$ cat src/rtl/sync_fifo_flags.sv
`default_nettype none
// ============================================================================
// Module   : sync_fifo_flags
// Brief    : Single-clock FIFO with occupancy count, status flags, error
//            pulses and selectable registered-read / first-word-fall-through.
// Revision : 1.0 - initial release
// ============================================================================
module sync_fifo_flags #(
  parameter int WIDTH     = 4,
  parameter int DEPTH     = 8,
  parameter int AF_THRESH = 6,
  parameter int AE_THRESH = 2,
  parameter int FWFT      = 0
) (
  input  logic                     clk_in,
  input  logic                     rst,
  input  logic                     flush,
  input  logic                     wr_rq,
  input  logic                     rd_rq,
  input  logic [WIDTH-1:0]         wdata,
  output logic [WIDTH-1:0]         rdata,
  output logic                     full,
  output logic                     empty,
  output logic                     almost_full,
  output logic                     almost_empty,
  output logic [$clog2(DEPTH):0]   count,
  output logic                     overflow,
  output logic                     underflow
);

  localparam int c_AW = $clog2(DEPTH);
  localparam int c_PW = c_AW + 1;
  localparam logic [c_AW:0] c_DEPTH = c_PW'(DEPTH);
  localparam logic [c_AW:0] c_AF    = c_PW'(AF_THRESH);
  localparam logic [c_AW:0] c_AE    = c_PW'(AE_THRESH);
  localparam logic [c_AW:0] c_ONE   = c_PW'(1);

  logic [WIDTH-1:0] r_mem [DEPTH];
  logic [c_AW:0]    r_wr_ptr;
  logic [c_AW:0]    r_rd_ptr;
  logic [c_AW:0]    r_count;
  logic             r_overflow;
  logic             r_underflow;

  logic             w_full;
  logic             w_empty;
  logic             w_wr_acc;
  logic             w_rd_acc;
  logic [c_AW-1:0]  w_wr_addr;
  logic [c_AW-1:0]  w_rd_addr;

  assign w_full    = (r_count == c_DEPTH);
  assign w_empty   = (r_count == '0);
  // Flush wins over both requests, so neither side is accepted that cycle.
  assign w_wr_acc  = wr_rq & ~w_full  & ~flush;
  assign w_rd_acc  = rd_rq & ~w_empty & ~flush;
  assign w_wr_addr = r_wr_ptr[c_AW-1:0];
  assign w_rd_addr = r_rd_ptr[c_AW-1:0];

  assign full         = w_full;
  assign empty        = w_empty;
  assign almost_full  = (r_count >= c_AF);
  assign almost_empty = (r_count <= c_AE);
  assign count        = r_count;
  assign overflow     = r_overflow;
  assign underflow    = r_underflow;

  always_ff @(posedge clk_in) begin
    if (w_wr_acc) begin
      r_mem[w_wr_addr] <= wdata;
    end
  end

  always_ff @(posedge clk_in or posedge rst) begin
    if (rst) begin
      r_wr_ptr    <= '0;
      r_rd_ptr    <= '0;
      r_count     <= '0;
      r_overflow  <= 1'b0;
      r_underflow <= 1'b0;
    end else if (flush) begin
      r_wr_ptr    <= '0;
      r_rd_ptr    <= '0;
      r_count     <= '0;
      r_overflow  <= 1'b0;
      r_underflow <= 1'b0;
    end else begin
      r_overflow  <= wr_rq & w_full;
      r_underflow <= rd_rq & w_empty;
      if (w_wr_acc) begin
        r_wr_ptr <= r_wr_ptr + c_ONE;
      end
      if (w_rd_acc) begin
        r_rd_ptr <= r_rd_ptr + c_ONE;
      end
      case ({w_wr_acc, w_rd_acc})
        2'b10:   r_count <= r_count + c_ONE;
        2'b01:   r_count <= r_count - c_ONE;
        default: r_count <= r_count;
      endcase
    end
  end

  generate
    if (FWFT != 0) begin : g_fwft
      // Head entry is visible as soon as it exists; nothing stale when empty.
      assign rdata = w_empty ? '0 : r_mem[w_rd_addr];
    end else begin : g_reg_read
      logic [WIDTH-1:0] r_rdata;

      always_ff @(posedge clk_in or posedge rst) begin
        if (rst) begin
          r_rdata <= '0;
        end else if (flush) begin
          r_rdata <= '0;
        end else if (w_rd_acc) begin
          r_rdata <= r_mem[w_rd_addr];
        end
      end

      assign rdata = r_rdata;
    end
  endgenerate

endmodule
`default_nettype wire

$ cat config.mk
export PLATFORM = asap7
export DESIGN_NAME = sync_fifo_flags
export DESIGN_NICKNAME = d
export VERILOG_FILES = /design/src/rtl/sync_fifo_flags.sv
export SDC_FILE = /design/constraint.sdc
export NUM_CORES = 1
export LEC_CHECK = 0
export ABC_CLOCK_PERIOD_IN_PS = 500
export BUFFER_PORTS_ARGS = -buffer_cell BUFx4_ASAP7_75t_R
export CAP_MARGIN = 20
export CORE_MARGIN = 3
export CORE_UTILIZATION = 60
export CORNER = TC
export CTS_BUF_LIST = BUFx2_ASAP7_75t_R
export CTS_CLUSTER_SIZE = 40
export DETAILED_ROUTE_END_ITERATION = 16
export PLACE_DENSITY_LB_ADDON = 0.15
export SYNTH_ARGS = -nofsm -noshare
export SYNTH_HDL_FRONTEND = slang
export SYNTH_SLANG_ARGS = --single-unit
$ cat constraint.sdc
# times in ps, capacitances in fF
create_clock -name clk_in -period 500 [get_ports clk_in]
set_input_delay 25 -clock clk_in [delete_from_list [all_inputs] [get_ports clk_in]]
set_output_delay 25 -clock clk_in [all_outputs]
set_load 5 [all_outputs]
; Word-level counts from Yosys, hierarchy flattened
; Memories as Yosys holds them, arrays and structs flattened.
; Cells that the tools add are included.
[word_totals]
register_bits = 18
ram_bits = 32
input_bits = 9
out_inout_bits = 14
word_cells = 41
n_memories = 1
[mem_list]
columns = name, depth, width, read_ports, rd_clocked_by_memory_dff, wr, line_no
row1 = r_mem, 8, 4, 1, 0, 1, 38  ; logic [WIDTH-1:0] r_mem [DEPTH];
[classes]
addsub = 4
magnitude_cmp = 2
n_eq_ne = 3
mux = 12
bitwise_logic = 9
reduce_logical = 4
[ops]
columns = op, n
row1 = $mux 4, 7
row2 = $add 4x1->4 const B, 3
row3 = $pmux 4 s2, 1
row4 = $and 1x1->1, 6
row5 = $eq 4x4->1 const B, 1
row6 = $ge 4x3->1 const B, 1
row7 = $le 4x2->1 const B, 1
row8 = $logic_not 4->1, 1
row9 = $mux 1, 4
row10 = $reduce_bool 2->1, 2
row11 = $sub 4x1->4 const B, 1
row12 = $not 1->1, 3
row13 = $reduce_bool 3->1, 1
row14 = $eq 2x1->1 const B, 1
row15 = $eq 2x2->1 const B, 1

; Longest topological paths before layout
; Gate-level depths: netlist of run 1.
[logic_depth]
ltp_word = 7
mapped_depth = 10
ltp_nobuf = 8

; Worst setup path after synthesis of run 1
; OpenSTA, ideal clock, no wires.
[synth_timing]
path_type = register to register
from = register r_count[1] (netlist: count[1])
to = register r_count[2] (netlist: count[2])
t_arrival_ps = 365.2
path_slack_ps = 126.4
path_stages_with_launch = 10
synth_period_minus_slack_ps = 373.6
cell_sequence = DFFASRHQNx1 > AND4x1 > BUFx6f > NOR3x1 > AND2x2 > FAx1 > INVx1 > OR4x1 > OA211x2 > OR4x2
[synth_between]
elab_chain_cells = 7
elab_cells_between_ends = 15
[synth_lines]
columns = item, line_no
row1 = start: declaration, 41  ; logic [c_AW:0] r_count;
row2 = start signal: assignment, 97  ; 2'b10: r_count <= r_count + c_ONE;
row3 = start signal: assignment, 98  ; 2'b01: r_count <= r_count - c_ONE;
row4 = start signal: assignment, 99  ; default: r_count <= r_count;
row5 = $logic_not 4->1 (*), 53  ; assign w_empty = (r_count == '0);
row6 = via empty, 23  ; output logic empty,
row7 = $not 1->1 (*), 56  ; assign w_rd_acc = rd_rq & ~w_empty & ~flush;
row8 = $and 1x1->1 (*) (2 in a row), 56
row9 = $eq 2x1->1 or $eq 2x2->1 (tied branches), 96  ; case ({w_wr_acc, w_rd_acc})
row10 = $pmux 4 s2, 96
row11 = $mux 4, 81  ; end else if (flush) begin
; Mark *: on every way through the listed nets, which the timed path passes. The rest lies on a longest branch.
; A chain may end at the register's enable or synchronous reset.

; Worst setup path in the final report of run 1
[layout_timing]
from = register r_count[2] (netlist: count[2])
to = register r_count[2] (netlist: count[2])
[layout_between]
elab_chain_cells = 7
elab_cells_between_ends = 15
[layout_lines]
columns = item, line_no
row1 = $eq 4x4->1 or $logic_not 4->1 (tied branches), "52, 53"
row2 = $not 1->1 (on tied branches), "55, 56"
row3 = $and 1x1->1 (on tied branches) (2 in a row), "55, 56"
row4 = $eq 2x1->1 or $eq 2x2->1 (tied branches), 96
row5 = $pmux 4 s2, 96
row6 = $mux 4, 81
; Several ways; a longest one is shown, not always the timed one.

==> results of run 1 <==
-- through the flow --
step	instance area (um^2)	hold WS, ps	total power [uW]	setup WS [ps]
6_report	42.2	8.69	299	90.2
3_5_place_dp	41.1	53.6	252	97.9
2_1_floorplan	38.8	27.3	236	126
3_3_place_gp	41.1	53.0	251	107
5_1_grt	42.2	4.24	310	78.0
4_1_cts	42.0	0.419	300	95.5
-- placed cells by master, fill, tap and decap left out, types with 5 or more instances in the layout --
master,instances
AND2x2_ASAP7_75t_R,9
BUFx4_ASAP7_75t_R,22
OR5x1_ASAP7_75t_R,5
NAND2x1_ASAP7_75t_R,14
AND4x1_ASAP7_75t_R,16
AND5x1_ASAP7_75t_R,6
DFFHQNx1_ASAP7_75t_R,32
DFFASRHQNx1_ASAP7_75t_R,16
NOR2x1_ASAP7_75t_R,13
OA211x2_ASAP7_75t_R,9
BUFx2_ASAP7_75t_R,12
OR4x1_ASAP7_75t_R,16
INVx1_ASAP7_75t_R,48
OR3x1_ASAP7_75t_R,6
AO21x1_ASAP7_75t_R,37
OA21x2_ASAP7_75t_R,14
AND3x1_ASAP7_75t_R,11
TIEHIx1_ASAP7_75t_R,16
-- worst reg2reg max path: cells and delay by family (launching register included) --
family | cells | stage delay [ps]
and+or+nand+nor | 5 | 234
DFF | 1 | 94
AOI/OAI and AO/OA | 1 | 36
adders and majority gates | 1 | 29
buffers and inverters | 1 | 19
-- Yosys cell counts (2+ instances only) --
master / number
OR4x1_ASAP7_75t_R: 16
NAND2x1_ASAP7_75t_R: 14
AND5x1_ASAP7_75t_R: 6
OA21x2_ASAP7_75t_R: 14
OAI21x1_ASAP7_75t_R: 3
OA211x2_ASAP7_75t_R: 9
AND3x1_ASAP7_75t_R: 11
DFFHQNx1_ASAP7_75t_R: 32
BUFx6f_ASAP7_75t_R: 4
OA31x2_ASAP7_75t_R: 4
BUFx2_ASAP7_75t_R: 14
BUFx3_ASAP7_75t_R: 2
AO211x2_ASAP7_75t_R: 2
INVx1_ASAP7_75t_R: 48
AO21x1_ASAP7_75t_R: 37
OR5x1_ASAP7_75t_R: 5
DFFASRHQNx1_ASAP7_75t_R: 16
OR3x1_ASAP7_75t_R: 6
NOR2x1_ASAP7_75t_R: 13
AND4x1_ASAP7_75t_R: 16
AOI21x1_ASAP7_75t_R: 4
AND2x2_ASAP7_75t_R: 9
-- logic make-up (layout without fill, tap and decap cells) --
logic type      after synthesis  in the layout
xor+xnor                      3              3
simple gates                 99             99
buf+inv                      70             89
compound gates               76             76
other cells                   1             16
fa+ha+maj                     1              1
flops                        48             48
-- state kept, by name (all words and copies together) (netlist names) --
register   count
count          4
r_wr_ptr       3
overflow       1
underflow      1
r_mem         32
rdata          4
r_rd_ptr       3
-- final cells by class --
cell class | instances | area share (%)
clock inverters | 3 | 0.553
clock buffers | 5 | 0.864
repair buffers | 32 | 7.16
multi-input cells | 179 | 44.3
flip-flops and latches | 48 | 36.5
inverters | 49 | 5.12
well taps | 56 | 3.87
tie cells | 16 | 1.66
-- worst max path at each step --
stage	start	end	slack (ps)
floorplan	count[1]	count[2]	126
global placement	count[2]	count[2]	107
detailed placement	count[2]	count[2]	98
CTS	count[2]	count[2]	96
global route	count[2]	count[2]	78
finish	count[2]	count[2]	90
-- power groups by stage --
| stage | Sequential (uW) | Combinational [uW] | Clock [uW] |
|---|---|---|---|
| after floorplan | 139 | 97.0 | 0 |
| after global placement | 142 | 109 | 0 |
| after detailed placement | 142 | 110 | 0 |
| after CTS | 137 | 111 | 51.8 |
| after global routing | 138 | 117 | 54.9 |
| final | 137 | 111 | 50.7 |
-- routing by layer --
metal | up-vias | share of wire (%) | GRT usage, %
M3 | 169 | 48 | 8.98
M6 | 0 | 0 | 0
M5 | 0 | 3.7 | 1.50
M1 | 1082 | - | -
M7 | - | 0 | 0
M2 | 1467 | 36 | 10.5
M4 | 23 | 12 | 1.74
-- timing repair --
| action | 4_1_cts | 5_1_grt |
|---|---|---|
| hold endpoints to repair | 3 | 5 |
| setup buffers | 0 | 0 |
| hold buffers | 5 | 2 |
| resized for setup | 0 | 0 |
==> run_summary.xml, run 1 <==
<?xml version="1.0" encoding="UTF-8"?>
<metrics>
  <group name="outcome">
    <metric name="run_status" unit="">finished clean</metric>
  </group>
  <group name="yosys">
    <metric name="synth.top_cells.by_area" unit="">DFFHQNx1_ASAP7_75t_R 24%, DFFASRHQNx1_ASAP7_75t_R 16%, AO21x1_ASAP7_75t_R 8.5%</metric>
    <metric name="post_synth_fa_ha_maj_area_fraction" unit="%">0.535</metric>
    <metric name="synth-simple-area-share" unit="%">25.3</metric>
    <metric name="number_of_different_library_cells_in_the_post_synthesis_netlist" unit="">35</metric>
    <metric name="synthArstFlopShare" unit="%">33.3</metric>
    <metric name="synth_cells" unit="">298</metric>
    <metric name="yosysTopAreaCell" unit="">DFFHQNx1_ASAP7_75t_R</metric>
    <metric name="main_combinational_cell_family_by_area_after_synthesis" unit="">simple AND/OR/NAND/NOR gates</metric>
    <metric name="yosys_most_used_dff" unit="">DFFHQNx1_ASAP7_75t_R</metric>
    <metric name="syn-cell-area" unit="um^2">38.2</metric>
    <metric name="synth_sequential_area_ratio" unit="%">40.3</metric>
    <metric name="synth_top_cell_area_share" unit="%">24.4</metric>
    <metric name="post_synth_xor_area_fraction" unit="%">1.30</metric>
    <metric name="syn_avg_cell_area" unit="um^2">0.128</metric>
    <metric name="synth_compound_gate_area_share" unit="%">21.8</metric>
    <metric name="yosys_register_bits" unit="">48</metric>
    <metric name="ys.warnings.count" unit="">1</metric>
  </group>
  <group name="setup_path">
    <metric name="reg2reg_launch_point" unit="">count[2]</metric>
    <metric name="number_of_buffer_and_inverter_stages_on_the_critical_path" unit="">1</metric>
    <metric name="worstPathCellList" unit="">AND4x1, NOR3x1, AND2x2, FAx1, INVx1, OR4x1, OA211x2, OR4x2</metric>
    <metric name="worst_path_largest_cell_delay" unit="ps">94</metric>
    <metric name="worst_setup_path_end_kind" unit="">register</metric>
    <metric name="rrSetupSlack" unit="ps">90</metric>
    <metric name="critPathArrivalTime" unit="ps">470</metric>
    <metric name="critical_path.slowest_cell" unit="">DFFASRHQNx1_ASAP7_75t_R</metric>
    <metric name="reg2regPathDepth" unit="">8</metric>
    <metric name="worstPathMaxFanout" unit="">10</metric>
    <metric name="worst_path_dominant_cell_family" unit="">simple AND/OR/NAND/NOR gates</metric>
    <metric name="path_class" unit="">register to register</metric>
    <metric name="r2r_end" unit="">count[2]</metric>
    <metric name="critPathLaunchType" unit="">register</metric>
    <metric name="crit_required" unit="ps">560</metric>
    <metric name="critical_path_cell_count" unit="">8</metric>
  </group>
  <group name="job">
    <metric name="maxCapViolations" unit="">0</metric>
  </group>
  <group name="sta">
    <metric name="layout_min_cycle_time" unit="ps">410</metric>
    <metric name="setup_viol_count_final" unit="">0</metric>
    <metric name="grt_setup_unrepaired" unit="">false</metric>
    <metric name="finalCritPeriodShare" unit="%">82.0</metric>
    <metric name="setup_tns" unit="ps">0</metric>
    <metric name="final_max_tran_viols" unit="">0</metric>
    <metric name="maxClockFrequency" unit="GHz">2.44</metric>
    <metric name="timing.final.hold_violations" unit="">0</metric>
    <metric name="maxSlewHeadroom" unit="%">51.7</metric>
    <metric name="worst-slew-pin-transition" unit="ps">154</metric>
    <metric name="clock_skew_after_layout" unit="ps">6.30</metric>
  </group>
  <group name="cells_and_area">
    <metric name="area_used_by_multi_input_combinational_logic" unit="um^2">18.7</metric>
    <metric name="final_net_count" unit="">341</metric>
    <metric name="instances_no_fill" unit="">388</metric>
    <metric name="layout-drive-gt1-share" unit="%">25.0</metric>
    <metric name="seq_area" unit="um^2">15.4</metric>
    <metric name="postLayoutCoreUtil" unit="%">70.3</metric>
    <metric name="areaGrowthSynthToFinish" unit="%">10.5</metric>
    <metric name="num_antenna_cells" unit="">0</metric>
    <metric name="fillerInstances" unit="">351</metric>
  </group>
  <group name="global_routing">
    <metric name="grt_max_degree" unit="">36</metric>
    <metric name="wire_length_of_the_first_global_routing_pass" unit="mm">1.21</metric>
    <metric name="grt_pass1_vias" unit="">2482</metric>
    <metric name="grt_util_all_layers" unit="%">4.69</metric>
    <metric name="global_route.overflow_total" unit="">0</metric>
  </group>
  <group name="power_and_ir_drop">
    <metric name="switching_share" unit="%">36.7</metric>
    <metric name="power_density" unit="nW/um^2">7080</metric>
    <metric name="switchingPower" unit="uW">110</metric>
    <metric name="sequentialPowerShare" unit="%">46.0</metric>
    <metric name="pwr-share-comb" unit="%">37.0</metric>
    <metric name="power.clock.fraction" unit="%">17.0</metric>
    <metric name="vdd.ir_drop.worst" unit="uV">1520</metric>
    <metric name="p_leak" unit="uW">0.0347</metric>
    <metric name="intPower" unit="uW">189</metric>
  </group>
  <group name="clock_network">
    <metric name="clk_latency" unit="ps">58</metric>
    <metric name="clkSinkCount" unit="">48</metric>
    <metric name="h-tree-depth" unit="">2</metric>
    <metric name="numCtsBuffers" unit="">5</metric>
    <metric name="cts_tree" unit="">done</metric>
    <metric name="clockBufferDepth" unit="">2</metric>
    <metric name="cts.clk_slew.worst_paths" unit="ps">46</metric>
    <metric name="clockRootBuffer" unit="">BUFx2_ASAP7_75t_R</metric>
  </group>
  <group name="hold_path">
    <metric name="worst_hold_path.endpoint" unit="">r_mem[3][1]</metric>
    <metric name="hold_path.startpoint" unit="">wdata[1]</metric>
    <metric name="hold_path_class" unit="">input pin to register</metric>
    <metric name="min_delay_path_depth" unit="">3</metric>
  </group>
  <group name="floorplanning">
    <metric name="floorplan.die_area" unit="um^2">195</metric>
    <metric name="top_level_ports" unit="">23</metric>
    <metric name="initial_utilization" unit="%">63.6</metric>
    <metric name="fp-row-count" unit="">28</metric>
    <metric name="horiz_die_dim" unit="um">14.0</metric>
    <metric name="core" unit="um^2">60.0</metric>
    <metric name="die_h" unit="um">14.0</metric>
  </group>
  <group name="placement">
    <metric name="number_of_cells_in_the_design_after_placement" unit="">373</metric>
    <metric name="globalplace.congestion" unit="">0.529</metric>
    <metric name="portBuffers" unit="">22</metric>
    <metric name="hpwl" unit="um">550</metric>
  </group>
  <group name="route">
    <metric name="avgRoutedWirePerCell" unit="um">1.90</metric>
    <metric name="remaining_drc_errors" unit="">0</metric>
    <metric name="via_per_inst" unit="">7.06</metric>
    <metric name="wl_m3" unit="um">356</metric>
    <metric name="route.antenna.remaining_nets" unit="">0</metric>
    <metric name="vias" unit="">2741</metric>
    <metric name="drt_pre_antenna_iters" unit="">4</metric>
    <metric name="m2_length" unit="um">267</metric>
    <metric name="final_routed_wirelength" unit="um">737</metric>
    <metric name="detailedRoute.firstIterationViolations" unit="">95</metric>
    <metric name="m4RoutedLength" unit="um">85</metric>
  </group>
</metrics>
Note: power is estimated with default switching activity, not from simulation.
==> run 2, diff against run 1 <==
ABC_CLOCK_PERIOD_IN_PS = 385   (was 500)
clock period = 385 ps   (was 500 ps; I/O delays follow)
==> run 2 against run 1 <==
Effect of this change: first-iteration DRC count fell by 13%; global-route usage down 0.098 points; sequential share of layout area down 0.46 points; via count is 1.1% higher; final cell count grew 1.5%; sequential power up 31%; clock skew grew 0.37 ps; total power rose by 32%; clock power increased by 35%; critical path type unchanged; largest cell class unchanged; highest routed layer unchanged.
==> run_summary.xml, run 2 (same netlist as run 1, synthesis figures left out) <==
<?xml version="1.0" encoding="UTF-8"?>
<metrics>
  <group name="clock_network">
    <metric name="clkSinkCount" unit="">48</metric>
    <metric name="numCtsBuffers" unit="">5</metric>
    <metric name="h-tree-depth" unit="">2</metric>
    <metric name="cts.clk_slew.worst_paths" unit="ps">47</metric>
    <metric name="post_cts.repair.setup_buffers" unit="">0</metric>
    <metric name="cts_tree" unit="">done</metric>
    <metric name="clockRootBuffer" unit="">BUFx2_ASAP7_75t_R</metric>
    <metric name="clockBufferDepth" unit="">2</metric>
    <metric name="postCtsHoldBufs" unit="">7</metric>
    <metric name="post_cts_resized" unit="">0</metric>
    <metric name="clk_latency" unit="ps">58</metric>
  </group>
  <group name="route">
    <metric name="final_routed_wirelength" unit="um">745</metric>
    <metric name="avgRoutedWirePerCell" unit="um">1.89</metric>
    <metric name="detailedRoute.firstIterationViolations" unit="">83</metric>
    <metric name="m2_length" unit="um">291</metric>
    <metric name="m4RoutedLength" unit="um">71</metric>
    <metric name="drt_pre_antenna_iters" unit="">4</metric>
    <metric name="remaining_drc_errors" unit="">0</metric>
    <metric name="route.antenna.remaining_nets" unit="">0</metric>
    <metric name="vias" unit="">2772</metric>
    <metric name="wl_m3" unit="um">348</metric>
    <metric name="highest_metal_layer_with_signal_wires" unit="">M5</metric>
    <metric name="via_per_inst" unit="">7.04</metric>
  </group>
  <group name="setup_path">
    <metric name="rrSetupSlack" unit="ps">28</metric>
    <metric name="worst_path_largest_cell_delay" unit="ps">95</metric>
    <metric name="worstPathMaxFanout" unit="">9</metric>
    <metric name="worstPathCellList" unit="">AND4x1, NOR3x1, AND2x2, FAx1, INVx1, OR4x1, OA211x2, OR4x2</metric>
    <metric name="critical_path.slowest_cell" unit="">DFFASRHQNx1_ASAP7_75t_R</metric>
    <metric name="reg2regPathDepth" unit="">8</metric>
    <metric name="crit_required" unit="ps">445</metric>
    <metric name="critPathArrivalTime" unit="ps">417</metric>
    <metric name="crit_path_end" unit="">count[2]</metric>
    <metric name="r2r_end" unit="">count[2]</metric>
    <metric name="path_class" unit="">register to register</metric>
    <metric name="startpoint" unit="">count[2]</metric>
    <metric name="reg2reg_launch_point" unit="">count[2]</metric>
    <metric name="worst_setup_path_end_kind" unit="">register</metric>
    <metric name="critPathLaunchType" unit="">register</metric>
  </group>
  <group name="sta">
    <metric name="setup_viol_count_final" unit="">0</metric>
    <metric name="worst-slew-pin-transition" unit="ps">141</metric>
    <metric name="finalCritPeriodShare" unit="%">92.7</metric>
    <metric name="maxSlewHeadroom" unit="%">56.1</metric>
    <metric name="layout_min_cycle_time" unit="ps">357</metric>
    <metric name="final_max_tran_viols" unit="">0</metric>
    <metric name="clock_skew_after_layout" unit="ps">6.67</metric>
    <metric name="grt_setup_unrepaired" unit="">false</metric>
    <metric name="fin_hold_ws" unit="ps">3.97</metric>
    <metric name="maxClockFrequency" unit="GHz">2.80</metric>
    <metric name="setup_tns" unit="ps">0</metric>
    <metric name="timing.final.hold_violations" unit="">0</metric>
  </group>
  <group name="cells_and_area">
    <metric name="layout.cells.most_common_list" unit="">48 x INVx1_ASAP7_75t_R, 37 x AO21x1_ASAP7_75t_R, 32 x DFFHQNx1_ASAP7_75t_R</metric>
    <metric name="final_common_cell" unit="">INVx1_ASAP7_75t_R</metric>
    <metric name="postLayoutCoreUtil" unit="%">71.2</metric>
    <metric name="areaGrowthSynthToFinish" unit="%">11.9</metric>
    <metric name="finish.instance_area" unit="um^2">42.7</metric>
    <metric name="largest_register_ff_count" unit="">32</metric>
    <metric name="layout-drive-gt1-share" unit="%">26.3</metric>
    <metric name="num_antenna_cells" unit="">0</metric>
    <metric name="top_register" unit="">r_mem</metric>
    <metric name="final_net_count" unit="">347</metric>
  </group>
  <group name="floorplanning">
    <metric name="floorplan.die_area" unit="um^2">195</metric>
    <metric name="initial_utilization" unit="%">63.6</metric>
    <metric name="top_level_ports" unit="">23</metric>
    <metric name="horiz_die_dim" unit="um">14.0</metric>
    <metric name="die_h" unit="um">14.0</metric>
    <metric name="fp-row-count" unit="">28</metric>
    <metric name="core" unit="um^2">60.0</metric>
  </group>
  <group name="placement">
    <metric name="portBuffers" unit="">22</metric>
    <metric name="globalplace.congestion" unit="">0.573</metric>
    <metric name="hpwl" unit="um">549</metric>
    <metric name="placement.cell_area" unit="um^2">41.4</metric>
  </group>
  <group name="global_routing">
    <metric name="grt_max_degree" unit="">36</metric>
    <metric name="grt_pass1_vias" unit="">2479</metric>
    <metric name="global_route.overflow_total" unit="">0</metric>
    <metric name="wire_length_of_the_first_global_routing_pass" unit="mm">1.19</metric>
    <metric name="grt_util_all_layers" unit="%">4.60</metric>
  </group>
  <group name="outcome">
    <metric name="run_status" unit="">finished clean</metric>
  </group>
  <group name="power_and_ir_drop">
    <metric name="p_leak" unit="uW">0.0355</metric>
    <metric name="vdd.ir_drop.worst" unit="uV">2530</metric>
    <metric name="power_density" unit="nW/um^2">9230</metric>
    <metric name="overall_power" unit="uW">394</metric>
  </group>
  <group name="hold_path">
    <metric name="hold_path_class" unit="">input pin to register</metric>
  </group>
  <group name="job">
    <metric name="maxCapViolations" unit="">0</metric>
  </group>
</metrics>
-- run 2: changes by cell type in the layout (fill, tap and decap cells not counted), sizes merged --
cell  delta
BUF      +6
-- run 2: worst min-delay path by stage --
stage                         from     endpoint  slack (ps)  depth (start not counted)
after detailed placement     flush  r_wr_ptr[2]          49                          2
after global placement       flush  r_wr_ptr[2]          48                          2
after CTS                 wdata[2]  r_mem[3][2]           2                          3
final                     wdata[3]  r_mem[0][3]           4                          3
after floorplan              wr_rq     overflow          22                          1
after global routing      wdata[1]  r_mem[1][1]         0.9                          3
-- run 2: cell type report --
cell class	instances	area, um^2
Clock buffer	5	0.365
Clock inverter	3	0.277
Fill cell	319	17.3
Inverter	49	2.16
Multi-Input combinational cell	179	18.7
Sequential cell	48	15.4
Tap cell	56	1.63
Tie cell	16	0.700
Timing Repair Buffer	38	3.51
-- run 2: per-layer routing --
layer / vias up / global-route usage [%]
M1: 1095 / -
M2: 1475 / 10.4
M3: 177 / 8.77
M4: 25 / 1.74
M5: 0 / 1.33
M6: 0 / 0
M7: - / 0
-- run 2: stage by stage --
stage                     std cells  setup slack (ps)
final                           394              28.3
after detailed placement        377              32.6
after global placement          377              43.3
after CTS                       392              30.1
after global routing            394              14.1
after floorplan                 313              11.4
-- run 2: worst max-delay path: cells and delay by family (launching register included) --
family,cells,cell delay [ps]
AND/OR/NAND/NOR,5,179
flip-flops,1,95
AO/OA/AOI/OAI,1,36
adder cells (fa/ha/maj),1,30
buffers and inverters,1,18
-- run 2: power breakdown --
part | internal (uW) | switching [uW] | leakage, uW
Sequential | 163 | 15.6 | 0.00952
Clock | 17.7 | 50.8 | 0.000674
Combinational | 68.3 | 78.8 | 0.0253
==> run 3, diff against run 2 <==
CORE_ASPECT_RATIO = 0.7   (was unset)
CTS_BUF_LIST = BUFx4_ASAP7_75t_R BUFx8_ASAP7_75t_R   (was BUFx2_ASAP7_75t_R)
==> run 3 against run 2 <==
Effect of this change: sequential share of layout area grew 0.32 points; maximum frequency grew 1.8%; setup slack gained 6.3 ps; utilization up 0.55 points; final cell count is 3.3% lower; sequential cell count stayed put; critical path type unchanged; highest routed layer unchanged.
==> run_summary.xml, run 3 (same netlist as run 1, synthesis figures left out) <==
<?xml version="1.0" encoding="UTF-8"?>
<metrics>
  <group name="outcome">
    <metric name="run_status" unit="">finished clean</metric>
  </group>
  <group name="hold_path">
    <metric name="worst_hold_path.endpoint" unit="">overflow</metric>
    <metric name="min_delay_path_depth" unit="">3</metric>
    <metric name="hold_path.startpoint" unit="">wr_rq</metric>
    <metric name="hold_path_class" unit="">input pin to register</metric>
  </group>
  <group name="sta">
    <metric name="layout_min_cycle_time" unit="ps">350</metric>
    <metric name="finalCritPeriodShare" unit="%">91.0</metric>
    <metric name="maxClockFrequency" unit="GHz">2.85</metric>
    <metric name="maxSlewHeadroom" unit="%">56.1</metric>
    <metric name="final_max_tran_viols" unit="">0</metric>
    <metric name="worst-slew-pin-transition" unit="ps">141</metric>
    <metric name="timing.final.hold_violations" unit="">0</metric>
    <metric name="grt_setup_unrepaired" unit="">false</metric>
    <metric name="setup_viol_count_final" unit="">0</metric>
    <metric name="setup_tns" unit="ps">0</metric>
    <metric name="clock_skew_after_layout" unit="ps">3.61</metric>
  </group>
  <group name="route">
    <metric name="avgRoutedWirePerCell" unit="um">2.03</metric>
    <metric name="m2_length" unit="um">324</metric>
    <metric name="vias" unit="">2793</metric>
    <metric name="m4RoutedLength" unit="um">97</metric>
    <metric name="remaining_drc_errors" unit="">0</metric>
    <metric name="route.antenna.remaining_nets" unit="">0</metric>
    <metric name="via_per_inst" unit="">7.33</metric>
    <metric name="wl_m3" unit="um">328</metric>
    <metric name="drt_pre_antenna_iters" unit="">4</metric>
    <metric name="detailedRoute.firstIterationViolations" unit="">115</metric>
    <metric name="final_routed_wirelength" unit="um">772</metric>
  </group>
  <group name="cells_and_area">
    <metric name="layout.cells.most_common_list" unit="">48 x INVx1_ASAP7_75t_R, 37 x AO21x1_ASAP7_75t_R, 32 x DFFHQNx1_ASAP7_75t_R</metric>
    <metric name="final_net_count" unit="">344</metric>
    <metric name="instances_no_fill" unit="">381</metric>
    <metric name="final_common_cell" unit="">INVx1_ASAP7_75t_R</metric>
    <metric name="layout-drive-gt1-share" unit="%">25.7</metric>
    <metric name="fillerInstances" unit="">325</metric>
    <metric name="seq_area" unit="um^2">15.4</metric>
    <metric name="num_antenna_cells" unit="">0</metric>
    <metric name="area_used_by_multi_input_combinational_logic" unit="um^2">18.7</metric>
    <metric name="areaGrowthSynthToFinish" unit="%">10.9</metric>
    <metric name="largest_register_ff_count" unit="">32</metric>
    <metric name="top_register" unit="">r_mem</metric>
  </group>
  <group name="global_routing">
    <metric name="grt_max_degree" unit="">36</metric>
    <metric name="grt_pass1_vias" unit="">2435</metric>
    <metric name="global_route.overflow_total" unit="">0</metric>
    <metric name="wire_length_of_the_first_global_routing_pass" unit="mm">1.23</metric>
    <metric name="grt_util_all_layers" unit="%">4.69</metric>
  </group>
  <group name="floorplanning">
    <metric name="die_h" unit="um">12.7</metric>
    <metric name="floorplan.die_area" unit="um^2">197</metric>
    <metric name="fp-row-count" unit="">23</metric>
    <metric name="initial_utilization" unit="%">64.7</metric>
    <metric name="core" unit="um^2">59.0</metric>
    <metric name="horiz_die_dim" unit="um">15.5</metric>
    <metric name="top_level_ports" unit="">23</metric>
  </group>
  <group name="power_and_ir_drop">
    <metric name="p_leak" unit="uW">0.0357</metric>
    <metric name="vdd.ir_drop.worst" unit="uV">6130</metric>
    <metric name="power_density" unit="nW/um^2">9480</metric>
  </group>
  <group name="setup_path">
    <metric name="worst_path_largest_cell_delay" unit="ps">86</metric>
    <metric name="rrSetupSlack" unit="ps">35</metric>
    <metric name="critPathLaunchType" unit="">register</metric>
    <metric name="critPathArrivalTime" unit="ps">404</metric>
    <metric name="r2r_end" unit="">count[2]</metric>
    <metric name="worstPathMaxFanout" unit="">7</metric>
    <metric name="path_class" unit="">register to register</metric>
    <metric name="critical_path.slowest_cell" unit="">DFFASRHQNx1_ASAP7_75t_R</metric>
    <metric name="crit_required" unit="ps">438</metric>
    <metric name="reg2reg_launch_point" unit="">count[1]</metric>
    <metric name="worstPathCellList" unit="">AND4x1, NOR3x1, AND2x2, FAx1, INVx1, OR4x1, OA211x2, OR4x2</metric>
    <metric name="reg2regPathDepth" unit="">8</metric>
    <metric name="worst_setup_path_end_kind" unit="">register</metric>
  </group>
  <group name="clock_network">
    <metric name="post_cts_resized" unit="">0</metric>
    <metric name="clockRootBuffer" unit="">BUFx4_ASAP7_75t_R</metric>
    <metric name="h-tree-depth" unit="">2</metric>
    <metric name="clockBufferDepth" unit="">2</metric>
    <metric name="clk_latency" unit="ps">58</metric>
    <metric name="cts_tree" unit="">done</metric>
    <metric name="numCtsBuffers" unit="">5</metric>
    <metric name="clkSinkCount" unit="">48</metric>
    <metric name="post_cts.repair.setup_buffers" unit="">0</metric>
    <metric name="cts.clk_slew.worst_paths" unit="ps">27</metric>
  </group>
  <group name="placement">
    <metric name="number_of_cells_in_the_design_after_placement" unit="">368</metric>
    <metric name="hpwl" unit="um">576</metric>
    <metric name="globalplace.congestion" unit="">0.539</metric>
    <metric name="portBuffers" unit="">22</metric>
  </group>
  <group name="job">
    <metric name="maxCapViolations" unit="">0</metric>
  </group>
</metrics>
run 3: cell count changes in the layout (fill, tap and decap cells not counted), sizes merged:
cell  previous run  this run
BUF             43        40
run 3: layout make-up:
cell class	instances	share of cell area [%]
clock buffers	5	1.21
clock inverters	3	0.448
tie cells	16	1.65
repair buffers	35	7.95
flip-flops and latches	48	36.4
inverters	49	5.10
well taps	46	3.17
multi-input cells	179	44.1
run 3: how the worst max path moves through the flow:
stage / from / slack (ps) / to
6_report: count[1] / 35 / count[2]
3_3_place_gp: count[1] / 47 / count[2]
2_1_floorplan: count[1] / 11 / count[2]
3_5_place_dp: count[1] / 42 / count[2]
5_1_grt: count[1] / 24 / count[2]
4_1_cts: count[1] / 38 / count[2]
run 3: routing by layer:
| metal | vias up | GRT usage, % | share of wire [%] |
|---|---|---|---|
| M4 | 26 | 1.87 | 13 |
| M6 | 0 | 0 | 0 |
| M7 | - | 0 | 0 |
| M1 | 1089 | - | - |
| M2 | 1478 | 12.2 | 42 |
| M5 | 0 | 1.06 | 2.8 |
| M3 | 200 | 7.82 | 42 |
run 3: timing repair:
item	in CTS	in global routing
endpoints found under the setup margin	0	0
hold buffers	5	0
endpoints found under the hold margin	18	0
run 3: where the power goes:
| group | internal (uW) | switching [uW] | leakage (uW) | total, uW |
|---|---|---|---|---|
| sequential | 164 | 14.8 | 0.00952 | 178 |
| clock | 26.1 | 48.0 | 0.000776 | 74.1 |
| combinational | 68.6 | 80.1 | 0.0254 | 149 |
run 3: worst max-delay path: cells and delay by family (launching register included):
| family | cells | cell delay (ps) |
|---|---|---|
| and+or+nand+nor | 5 | 175 |
| AOI/OAI and AO/OA | 1 | 36 |
| adders and majority gates | 1 | 30 |
| buffers and inverters | 1 | 18 |
| DFF | 1 | 86 |
run 3: stage by stage:
step                hold WS [ps]  power (uW)  cell area [um^2]  worst slack, ps  utilization [%]
floorplan                   21.6         306              38.8             11.4                -
global route               0.498         415              42.3             23.6             71.7
detailed placement          48.9         332              41.3             41.9             69.9
CTS                        0.587         402              42.3             37.6             71.7
global placement            48.1         330              41.3             46.9             69.9
finish                      1.56         401              42.3             34.6             71.7
